## config.mk

```make
export PLATFORM = asap7
export DESIGN_NAME = wb_team_sequencer_flat
export DESIGN_NICKNAME = d
export VERILOG_FILES = /design/src/rtl/wb_team_sequencer_if.sv /design/src/rtl/wb_team_sequencer.sv /design/src/flat_wrapper.sv
export SDC_FILE = /design/constraint.sdc
export NUM_CORES = 1
export LEC_CHECK = 0
export ABC_CLOCK_PERIOD_IN_PS = 410
export BUFFER_PORTS_ARGS = -buffer_cell BUFx2_ASAP7_75t_R
export CORE_ASPECT_RATIO = 1.75
export CORE_MARGIN = 0.5
export CORE_UTILIZATION = 25
export CORNER = TC
export DETAILED_ROUTE_END_ITERATION = 10
export HOLD_SLACK_MARGIN = 12.0
export PLACE_DENSITY = 0.55
export SLEW_MARGIN = 20
export SYNTH_ARGS = -nofsm -noshare
export SYNTH_HDL_FRONTEND = slang
export SYNTH_SLANG_ARGS = --single-unit
```

## constraint.sdc

```tcl
# times in ps, capacitances in fF
create_clock -name wb_clk_i -period 410 [get_ports wb_clk_i]
set_input_delay 82 -clock wb_clk_i [delete_from_list [all_inputs] [get_ports wb_clk_i]]
set_output_delay 82 -clock wb_clk_i [all_outputs]
set_load 5 [all_outputs]
```

## src/rtl/wb_team_sequencer_if.sv

```systemverilog
// Host-side Wishbone bus between the Caravel slave port and the team sequencer.
// Signal names follow the host port, so "_i" is host-to-sequencer and "_o" is sequencer-to-host.
interface wb_team_sequencer_if;
    logic        wbs_cyc_i;
    logic        wbs_stb_i;
    logic [31:0] wbs_adr_i;
    logic        wbs_ack_o;
    logic [31:0] wbs_dat_o;

    modport master (
        output wbs_cyc_i,
        output wbs_stb_i,
        output wbs_adr_i,
        input  wbs_ack_o,
        input  wbs_dat_o
    );

    modport slave (
        input  wbs_cyc_i,
        input  wbs_stb_i,
        input  wbs_adr_i,
        output wbs_ack_o,
        output wbs_dat_o
    );
endinterface

```

## src/rtl/wb_team_sequencer.sv

```systemverilog
// Registered Wishbone sequencer: decodes one target per host request, strobes it, and answers
// the host itself on ack, on timeout (so a hung team cannot stall the bus) or for unmapped space.
module wb_team_sequencer #(
    parameter int          NUM_TEAMS     = 1,
    parameter int          TIMEOUT_CYC   = 256,
    parameter logic [31:0] UNMAPPED_DATA = 32'hBAD0ADD5,
    parameter logic [31:0] TIMEOUT_DATA  = 32'hDEAD0000
) (
    input  logic                    wb_clk_i,
    input  logic                    wb_rst_i,
    wb_team_sequencer_if.slave      wbs,
    output logic                    la_control_stb,
    output logic                    gpio_control_stb,
    output logic [NUM_TEAMS-1:0]    designs_stb,
    output logic [31:0]             adr_truncated,
    input  logic                    la_control_ack_i,
    input  logic [31:0]             la_control_dat_i,
    input  logic                    gpio_control_ack_i,
    input  logic [31:0]             gpio_control_dat_i,
    input  logic [NUM_TEAMS-1:0]    designs_ack_i,
    input  logic [32*NUM_TEAMS-1:0] designs_dat_i,
    output logic [7:0]              timeout_cnt
);

    localparam int            TW             = $clog2(TIMEOUT_CYC) + 1;
    localparam logic [TW-1:0] TIMER_LAST     = TW'(TIMEOUT_CYC - 1);
    localparam logic [7:0]    FIRST_UNMAPPED = 8'(NUM_TEAMS + 2);

    typedef enum logic [1:0] {
        IDLE = 2'd0,
        BUSY = 2'd1,
        RESP = 2'd2
    } state_t;

    state_t        state_r;
    logic [TW-1:0] timer_r;
    logic [7:0]    target_idx_r;
    logic [7:0]    req_sel_s;
    logic          sel_ack_s;
    logic [31:0]   sel_dat_s;
    logic          unused_adr_s;

    // One-hot team strobe for a decode value; all zero for LA, GPIO or unmapped.
    function automatic logic [NUM_TEAMS-1:0] team_mask(input logic [7:0] sel);
        logic [NUM_TEAMS-1:0] m;
        m = '0;
        for (int i = 0; i < NUM_TEAMS; i++) begin
            if (sel == 8'(i + 2)) begin
                m[i] = 1'b1;
            end else begin
                m[i] = 1'b0;
            end
        end
        return m;
    endfunction

    assign req_sel_s    = wbs.wbs_adr_i[23:16];
    assign unused_adr_s = ^wbs.wbs_adr_i[31:24];

    // Ack/data of the latched target only; every other target's ack is ignored.
    always_comb begin
        sel_ack_s = 1'b0;
        sel_dat_s = 32'h0000_0000;
        case (target_idx_r)
            8'd0: begin
                sel_ack_s = la_control_ack_i;
                sel_dat_s = la_control_dat_i;
            end
            8'd1: begin
                sel_ack_s = gpio_control_ack_i;
                sel_dat_s = gpio_control_dat_i;
            end
            default: begin
                for (int i = 0; i < NUM_TEAMS; i++) begin
                    if (target_idx_r == 8'(i + 2)) begin
                        sel_ack_s = designs_ack_i[i];
                        sel_dat_s = designs_dat_i[32*i +: 32];
                    end else begin
                        sel_ack_s = sel_ack_s;
                        sel_dat_s = sel_dat_s;
                    end
                end
            end
        endcase
    end

    // Transaction FSM with all target strobes and the host response registered.
    always_ff @(posedge wb_clk_i or posedge wb_rst_i) begin
        if (wb_rst_i) begin
            state_r          <= IDLE;
            timer_r          <= '0;
            target_idx_r     <= 8'd0;
            adr_truncated    <= 32'h0000_0000;
            la_control_stb   <= 1'b0;
            gpio_control_stb <= 1'b0;
            designs_stb      <= '0;
            wbs.wbs_ack_o    <= 1'b0;
            wbs.wbs_dat_o    <= 32'h0000_0000;
            timeout_cnt      <= 8'd0;
        end else begin
            case (state_r)
                IDLE: begin
                    wbs.wbs_ack_o <= 1'b0;
                    wbs.wbs_dat_o <= 32'h0000_0000;
                    if (wbs.wbs_cyc_i && wbs.wbs_stb_i) begin
                        target_idx_r  <= req_sel_s;
                        adr_truncated <= {16'h0000, wbs.wbs_adr_i[15:0]};
                        timer_r       <= '0;
                        if (req_sel_s < FIRST_UNMAPPED) begin
                            la_control_stb   <= (req_sel_s == 8'd0);
                            gpio_control_stb <= (req_sel_s == 8'd1);
                            designs_stb      <= team_mask(req_sel_s);
                            state_r          <= BUSY;
                        end else begin
                            // Unmapped space is answered locally without touching any target.
                            wbs.wbs_ack_o <= 1'b1;
                            wbs.wbs_dat_o <= UNMAPPED_DATA;
                            state_r       <= RESP;
                        end
                    end else begin
                        state_r <= IDLE;
                    end
                end
                BUSY: begin
                    if (sel_ack_s) begin
                        la_control_stb   <= 1'b0;
                        gpio_control_stb <= 1'b0;
                        designs_stb      <= '0;
                        wbs.wbs_ack_o    <= 1'b1;
                        wbs.wbs_dat_o    <= sel_dat_s;
                        state_r          <= RESP;
                    end else if (timer_r == TIMER_LAST) begin
                        la_control_stb   <= 1'b0;
                        gpio_control_stb <= 1'b0;
                        designs_stb      <= '0;
                        wbs.wbs_ack_o    <= 1'b1;
                        wbs.wbs_dat_o    <= {TIMEOUT_DATA[31:8], target_idx_r};
                        if (timeout_cnt != 8'hFF) begin
                            timeout_cnt <= timeout_cnt + 8'd1;
                        end else begin
                            timeout_cnt <= timeout_cnt;
                        end
                        state_r <= RESP;
                    end else if (!wbs.wbs_cyc_i) begin
                        // Host abandoned the cycle: release the target silently.
                        la_control_stb   <= 1'b0;
                        gpio_control_stb <= 1'b0;
                        designs_stb      <= '0;
                        state_r          <= IDLE;
                    end else begin
                        timer_r <= timer_r + TW'(1);
                    end
                end
                RESP: begin
                    wbs.wbs_ack_o <= 1'b0;
                    wbs.wbs_dat_o <= 32'h0000_0000;
                    state_r       <= IDLE;
                end
                default: begin
                    la_control_stb   <= 1'b0;
                    gpio_control_stb <= 1'b0;
                    designs_stb      <= '0;
                    wbs.wbs_ack_o    <= 1'b0;
                    wbs.wbs_dat_o    <= 32'h0000_0000;
                    state_r          <= IDLE;
                end
            endcase
        end
    end

endmodule

```

## src/flat_wrapper.sv

```systemverilog
// flat-port wrapper written by rule: the top's interface ports become plain ports
module wb_team_sequencer_flat 
#(
    parameter int          NUM_TEAMS     = 1,
    parameter int          TIMEOUT_CYC   = 256,
    parameter logic [31:0] UNMAPPED_DATA = 32'hBAD0ADD5,
    parameter logic [31:0] TIMEOUT_DATA  = 32'hDEAD0000
)
  (wb_clk_i, wb_rst_i, la_control_stb, gpio_control_stb, designs_stb, adr_truncated, la_control_ack_i, la_control_dat_i, gpio_control_ack_i, gpio_control_dat_i, designs_ack_i, designs_dat_i, timeout_cnt, wbs_wbs_cyc_i, wbs_wbs_stb_i, wbs_wbs_adr_i, wbs_wbs_ack_o, wbs_wbs_dat_o);
  wb_team_sequencer_if wbs_i ();
  input  logic wb_clk_i;
  input  logic wb_rst_i;
  output logic la_control_stb;
  output logic gpio_control_stb;
  output logic [NUM_TEAMS-1:0] designs_stb;
  output logic [31:0] adr_truncated;
  input  logic la_control_ack_i;
  input  logic [31:0] la_control_dat_i;
  input  logic gpio_control_ack_i;
  input  logic [31:0] gpio_control_dat_i;
  input  logic [NUM_TEAMS-1:0] designs_ack_i;
  input  logic [32*NUM_TEAMS-1:0] designs_dat_i;
  output logic [7:0] timeout_cnt;
  input wire logic [$bits(wbs_i.wbs_cyc_i)-1:0] wbs_wbs_cyc_i;
  input wire logic [$bits(wbs_i.wbs_stb_i)-1:0] wbs_wbs_stb_i;
  input wire logic [$bits(wbs_i.wbs_adr_i)-1:0] wbs_wbs_adr_i;
  output wire logic [$bits(wbs_i.wbs_ack_o)-1:0] wbs_wbs_ack_o;
  output wire logic [$bits(wbs_i.wbs_dat_o)-1:0] wbs_wbs_dat_o;
  assign wbs_i.wbs_cyc_i = wbs_wbs_cyc_i;
  assign wbs_i.wbs_stb_i = wbs_wbs_stb_i;
  assign wbs_i.wbs_adr_i = wbs_wbs_adr_i;
  assign wbs_wbs_ack_o = wbs_i.wbs_ack_o;
  assign wbs_wbs_dat_o = wbs_i.wbs_dat_o;
  wb_team_sequencer #(.NUM_TEAMS(NUM_TEAMS), .TIMEOUT_CYC(TIMEOUT_CYC), .UNMAPPED_DATA(UNMAPPED_DATA), .TIMEOUT_DATA(TIMEOUT_DATA)) u_core (.wb_clk_i(wb_clk_i), .wb_rst_i(wb_rst_i), .wbs(wbs_i), .la_control_stb(la_control_stb), .gpio_control_stb(gpio_control_stb), .designs_stb(designs_stb), .adr_truncated(adr_truncated), .la_control_ack_i(la_control_ack_i), .la_control_dat_i(la_control_dat_i), .gpio_control_ack_i(gpio_control_ack_i), .gpio_control_dat_i(gpio_control_dat_i), .designs_ack_i(designs_ack_i), .designs_dat_i(designs_dat_i), .timeout_cnt(timeout_cnt));
endmodule
```

==> metrics, run 1 <==
status complete, no violations; Filler cells 1409; TritonCTS Buffers 9; synthesized area per cell 0.136 µm²; antenna cell count 0; largest net degree at the start of global routing 80; setup bufs post-CTS 0; largest cells by area after synthesis DFFASRHQNx1 43%, AO21x1 5.9%, AND2x2 5.6%; Hold WS 46.9 ps; worst vdd ir 1770 µV; M4 WL 135 µm; area leader, netlist DFFASRHQNx1; DRC 0; nets 908; share of layout cells above drive strength 1 42.5%; CORE AREA 275 µm²; CTS sink cnt 79; gr usage total 7.20%; Worst-path clk slew 17 ps; TritonCTS clock tree built; Die Y 23.2 µm; CP endpoint kind register; DRT iter0 DRCs 80; CTS Hold Buffers Added 0; Area growth, synth to finish 32.1%; Setup TNS 0 ps; Yosys warning total 1; DRT M2 WL 633 µm; Area after DPL 90.2 µm²; critical setup path kind reg -> reg; M3 WL post-DR 921 µm; vias in the first global route 5389; crit-path max FO 13; io pins 211; CP startpoint u_core.target_idx_r[1]$_DFFE_PP0P_; RSZ-0062 raised after global routing false; post-synth top area share 42.7%; Yosys reg bits 79; FF-to-FF Start u_core.target_idx_r[1]$_DFFE_PP0P_; first drt pass iteration count 4; ANT nets after route 0; sequential fraction of the synthesis area 42.7%; Required @ worst endpoint 443 ps; Hold Fails Final Rpt 0; library cells used by synthesis 31; Slew @ Worst Pin 180 ps; max-cap viol count 0; first-pass GRT wire length 2750 µm; Buffers on Ports 186; CTS max path bufs 2; worst clock skew 3.49 ps; H-tree depth 3; FP Rows 81; cells on worst reg2reg path 6; Pleak 67.3 nW; Vias 5512; WL per Instance 1.93 µm; GR Overflow Total 0; Die Width 13.7 µm; worst-skew pair later-pin latency 56 ps; Routed WL 1810 µm; Final min period 376 ps; period utilisation layout 91.8%; Slew headroom 43.7%; final setup fails 0; Die ar. 316 µm²; Cells after Synth 516; Vias/cell 5.87; root buffer cell BUFx8; Syn Std Cell Area 70.1 µm²; Setup crit start kind register; worst min path class in -> async; arrival time at the worst endpoint 410 ps; Register Area 29.9 µm²; Design Area, Final 92.6 µm²; Routability Congestion 0.542; post-CTS sizing 0; dpl hpwl 1420 µm; Multi-input gate area 33.3 µm²; f_max 2660 MHz; initial core utilization 25.5%; P per Cell Area 5910 nW/µm²; Slew Viols, Final 0
[state kept, by name (all words and copies together) (netlist names)]
name,cells
u_core.designs_stb,1
u_core.wbs.wbs_dat_o,32
u_core.timer_r,9
u_core.target_idx_r,8
u_core.la_control_stb,1
u_core.gpio_control_stb,1
u_core.timeout_cnt,8
u_core.wbs.wbs_ack_o,1
u_core.state_r,2
u_core.adr_truncated,16
[Yosys cell counts (all sizes together)]
| master | instances |
|---|---|
| OR4 | 7 |
| OAI22 | 10 |
| OA22 | 4 |
| OAI21 | 5 |
| TIEHI | 1 |
| NAND2 | 39 |
| INV | 74 |
| AND4 | 1 |
| NOR2 | 11 |
| OR2 | 18 |
| AO22 | 25 |
| AO21 | 47 |
| OR3 | 7 |
| BUF | 46 |
| XNOR2 | 6 |
| AND2 | 46 |
| DFFASRHQN | 79 |
| AOI22 | 19 |
| AO32 | 11 |
| TIELO | 1 |
| OA211 | 14 |
| OR5 | 3 |
| OA21 | 28 |
| AOI221 | 4 |
| AND3 | 5 |
| AOI21 | 5 |
[report_power, final]
part	total, mW	internal [mW]	switching [mW]
combinational	0.178	0.0797	0.0980
sequential	0.189	0.179	0.0105
clock	0.180	0.0920	0.0883
total	0.547	0.350	0.197
[worst max-delay path, stage by stage (launching register included)]
cell	delay (ps)
DFFASRHQNx1	90
AND2x2	37
AO21x1	25
AO22x1	47
AOI21x1	72
NAND2x2	52
OAI22x1	27
[area by class of cell]
cell class | count | area share, %
Tie cell | 95 | 4.49
Clock buffer | 11 | 2.00
Tap cell | 162 | 5.10
Inverter | 74 | 3.51
Sequential cell | 79 | 32.3
Multi-Input combinational cell | 315 | 36.0
Clock inverter | 4 | 0.598
Timing Repair Buffer | 199 | 16.0
[layout by cell type (no fill, tap or decap), types with 4 or more instances in the layout]
cell type    count
NAND2x1         37
TIELOx1         16
BUFx2          187
INVx1           73
OR4x1            7
OA22x2           4
OA21x2          28
AND2x2          45
OAI21x1          5
NOR2x1          11
AO32x1          11
OAI22x1         10
BUFx8            9
BUFx3           11
TIEHIx1         79
AND3x1           5
OA211x2         14
DFFASRHQNx1     79
AO21x1          47
AO22x1          25
AOI21x1          5
OR3x1            7
AOI22x1         19
AOI221x1         4
OR2x2           18
[path summary, 6_finish.rpt]
kind                                                        end  slack [ps]
hold reg to reg            u_core.wbs.wbs_dat_o[10]$_DFFE_PP0P_          57
min in group wb_clk_i        u_core.target_idx_r[5]$_DFFE_PP0P_          50
max in group asynchronous  u_core.adr_truncated[13]$_DFFE_PP0P_         299
setup / recovery                  u_core.timer_r[6]$_DFFE_PP0P_          34
hold / removal              u_core.adr_truncated[5]$_DFFE_PP0P_          47
setup reg to reg                  u_core.timer_r[6]$_DFFE_PP0P_          34
[per-stage QoR]
step           instances  power, mW  utilization (%)  setup WS (ps)
2_1_floorplan        609      0.328                -           62.0
3_3_place_gp         924      0.372             32.8           35.0
3_5_place_dp         924      0.373             32.8           31.7
4_1_cts              939      0.554             33.7           29.2
5_1_grt              939      0.570             33.7           16.6
6_report             939      0.547             33.7           33.8
[metal layers]
layer  vias up  GRT usage (%)  share of wire (%)
M6           0              0                  0
M5           0           3.64                6.8
M1        2156              -                  -
M3         296           15.0                 51
M2        2954           14.1                 35
M7           -              0                  0
M4         106           2.43                7.4
[cells by family (layout without fill, tap and decap cells)]
| logic type | after synthesis | in the layout | synth area share, % |
|---|---|---|---|
| XOR/XNOR | 6 | 6 | 1.43 |
| AND/OR/NAND/NOR | 137 | 137 | 17.6 |
| AO/OA/AOI/OAI | 172 | 172 | 28.5 |
| flip-flops | 79 | 79 | 42.7 |
| buffers and inverters | 120 | 288 | 9.65 |
| other | 2 | 95 | 0.125 |
(Power assumes the default switching activity.)
==> inputs of run 2 (changes only) <==
- CTS_BUF_LIST: not set -> BUFx8_ASAP7_75t_R
==> run 2 against run 1 <==
  * Sequential share of layout area up 0.061 points
  * Count of clock-buffer cells in the layout down 2
  * Cell area down 0.19%
  * First-iteration DRC count up 10%
  * Via count up 0.11%
  * Core utilization down 0.063 points
  * Global-route usage about the same
  * Die area unchanged
  * Non-clock buffer count unchanged
  * Combinational power about the same
  * Flip-flop and latch count unchanged
  * Highest routed layer unchanged
==> metrics, run 2 (synthesized netlist as in run 1, its figures left out) <==
status complete, no violations; dpl cells 924 (unchanged); FF-to-FF Start u_core.target_idx_r[1]$_DFFE_PP0P_; initial core utilization 25.5% (unchanged); first-pass GRT wire length 2750 µm (unchanged); TritonCTS clock tree built; Filler cells 1413 (+0.28%); post-route insts no fill 939 (unchanged); worst min path class in -> async; Slew @ Worst Pin 180 ps (-0.198 ps); P per Cell Area 5790 nW/µm² (-2.0%); Gate power share 33.2% (+0.7 points); CTS max path bufs 2 (unchanged); critical setup path kind reg -> reg; Die Width 13.7 µm (unchanged); dpl hpwl 1420 µm (unchanged); largest net degree at the start of global routing 80 (unchanged); most frequent cells in the layout 186 x BUFx2, 79 x DFFASRHQNx1, 79 x TIEHIx1, 74 x INVx1, 47 x AO21x1; max-cap viol count 0 (unchanged); Pleak 67.0 nW (-0.44%); worst-skew pair later-pin latency 56 ps (about the same); P_int 0.339 mW (-3.3%); Area after DPL 90.2 µm² (unchanged); Vias/cell 5.88 (+0.11%); Slew headroom 43.8% (+0.062 points); gr usage total 7.19% (about the same); vias in the first global route 5383 (-0.11%); H-tree depth 3 (unchanged); Register Area 29.9 µm² (unchanged); DRT iter0 DRCs 88 (+10%); Die Y 23.2 µm (unchanged); busiest grt layer M3; Most flops, register u_core.wbs.wbs_dat_o; TritonCTS Buffers 9 (unchanged); Final WS setup 33.3 ps (-0.530 ps); top flop regs u_core.wbs.wbs_dat_o x32, u_core.adr_truncated x16, u_core.timer_r x9; WL per Instance 1.93 µm (-0.11%); Hold Fails Final Rpt 0 (unchanged); worst vdd ir 1670 µV (-5.8%); Worst-path clk slew 17 ps (about the same); power share of the clock group 31.5% (-1.4 points); first drt pass iteration count 4 (unchanged); nets 908 (unchanged); max reg flops 32 (unchanged); Global Route M2 Usage 14.1% (+0.024 points); crit-path max FO 13 (unchanged); antenna cell count 0 (unchanged); Flop pwr share 35.3% (+0.7 points); Area growth, synth to finish 31.8%; commonest non-fill, non-tap cell in the layout BUFx2; M3 Use GR 15.0% (about the same); routing usage on M4 2.08% (-0.35 points); power consumption 0.535 mW (-2.1%); worst clock skew 3.11 ps (-0.378 ps); GR Overflow Total 0 (unchanged); final setup fails 0 (unchanged); arrival time at the worst endpoint 410 ps (about the same); DRC 0 (unchanged); setup bufs post-CTS 0 (unchanged); Net Sw Frac 36.7% (+0.74 points); RSZ-0062 raised after global routing false; Final min period 377 ps (+0.530 ps); reg2reg end u_core.timer_r[6]$_DFFE_PP0P_; Routability Congestion 0.542 (unchanged); CTS sink cnt 79 (unchanged); Sw Pwr 0.196 mW (-0.12%); share of layout cells above drive strength 1 42.3% (-0.13 points); Slew Viols, Final 0 (unchanged); io pins 211 (unchanged); f_max 2650 MHz (-0.14%); CP endpoint kind register; period utilisation layout 91.9% (+0.13 points); Die ar. 316 µm² (unchanged); Required @ worst endpoint 443 ps (about the same); ANT nets after route 0 (unchanged); Design Area, Final 92.5 µm² (-0.19%); Multi-input gate area 33.3 µm² (unchanged); CORE AREA 275 µm² (unchanged); Setup TNS 0 ps (unchanged); post-CTS sizing 0 (unchanged); Routed WL 1810 µm (-0.11%); cells on worst reg2reg path 6 (unchanged); CTS Hold Buffers Added 0 (unchanged); Setup crit start kind register; DP Worst Slack 31.7 ps (unchanged); Buffers on Ports 186 (unchanged); FP Rows 81 (unchanged); root buffer cell BUFx8; r2r setup slk 33 ps (about the same); Vias 5518 (+0.11%)
## run 2: how the worst max path moves through the flow
stage                                                    to  depth (start not counted)  slack, ps                               start
after detailed placement      u_core.timer_r[7]$_DFFE_PP0P_                          6         32  u_core.target_idx_r[1]$_DFFE_PP0P_
after global routing          u_core.timer_r[6]$_DFFE_PP0P_                          6         16  u_core.target_idx_r[1]$_DFFE_PP0P_
after CTS                     u_core.timer_r[6]$_DFFE_PP0P_                          6         29  u_core.target_idx_r[1]$_DFFE_PP0P_
after global placement        u_core.timer_r[7]$_DFFE_PP0P_                          6         35  u_core.target_idx_r[1]$_DFFE_PP0P_
after floorplan           u_core.timeout_cnt[7]$_DFFE_PP0P_                          7         62       u_core.timer_r[1]$_DFFE_PP0P_
final                         u_core.timer_r[6]$_DFFE_PP0P_                          6         33  u_core.target_idx_r[1]$_DFFE_PP0P_
## run 2: area by class of cell
cell class,count,area share (%)
clock buffers,9,1.70
tie cells,95,4.49
inverters,74,3.52
well taps,162,5.11
multi-input cells,315,36.1
repair buffers,199,16.0
clock inverters,6,0.710
flip-flops and latches,79,32.4
## run 2: critical path, stage by stage, from the launching register on
cell	delay (ps)
DFFASRHQNx1	90
AND2x2	37
AO21x1	25
AO22x1	47
AOI21x1	72
NAND2x2	52
OAI22x1	27
## run 2: power groups by stage
stage                     logic, mW  clock network (mW)  registers (mW)
after floorplan               0.137                   0           0.191
after global placement        0.179                   0           0.193
after CTS                     0.179               0.173           0.190
final                         0.178               0.169           0.189
after global routing          0.187               0.181           0.190
after detailed placement      0.179                   0           0.194
## run 2: routing by layer
layer / vias to the layer above / share of wire [%] / wire length [µm]
M1: 2156 / - / -
M2: 2962 / 35 / 633
M3: 290 / 51 / 920
M4: 110 / 7.1 / 129
M5: 0 / 7.0 / 127
M6: 0 / 0 / 0
M7: - / 0 / 0
## run 2: per-stage QoR
stage / hold WS [ps] / utilization, %
floorplan: 55.1 / -
finish: 47.5 / 33.6
CTS: 46.9 / 33.6
detailed placement: 57.4 / 32.8
global placement: 57.1 / 32.8
global route: 44.8 / 33.6
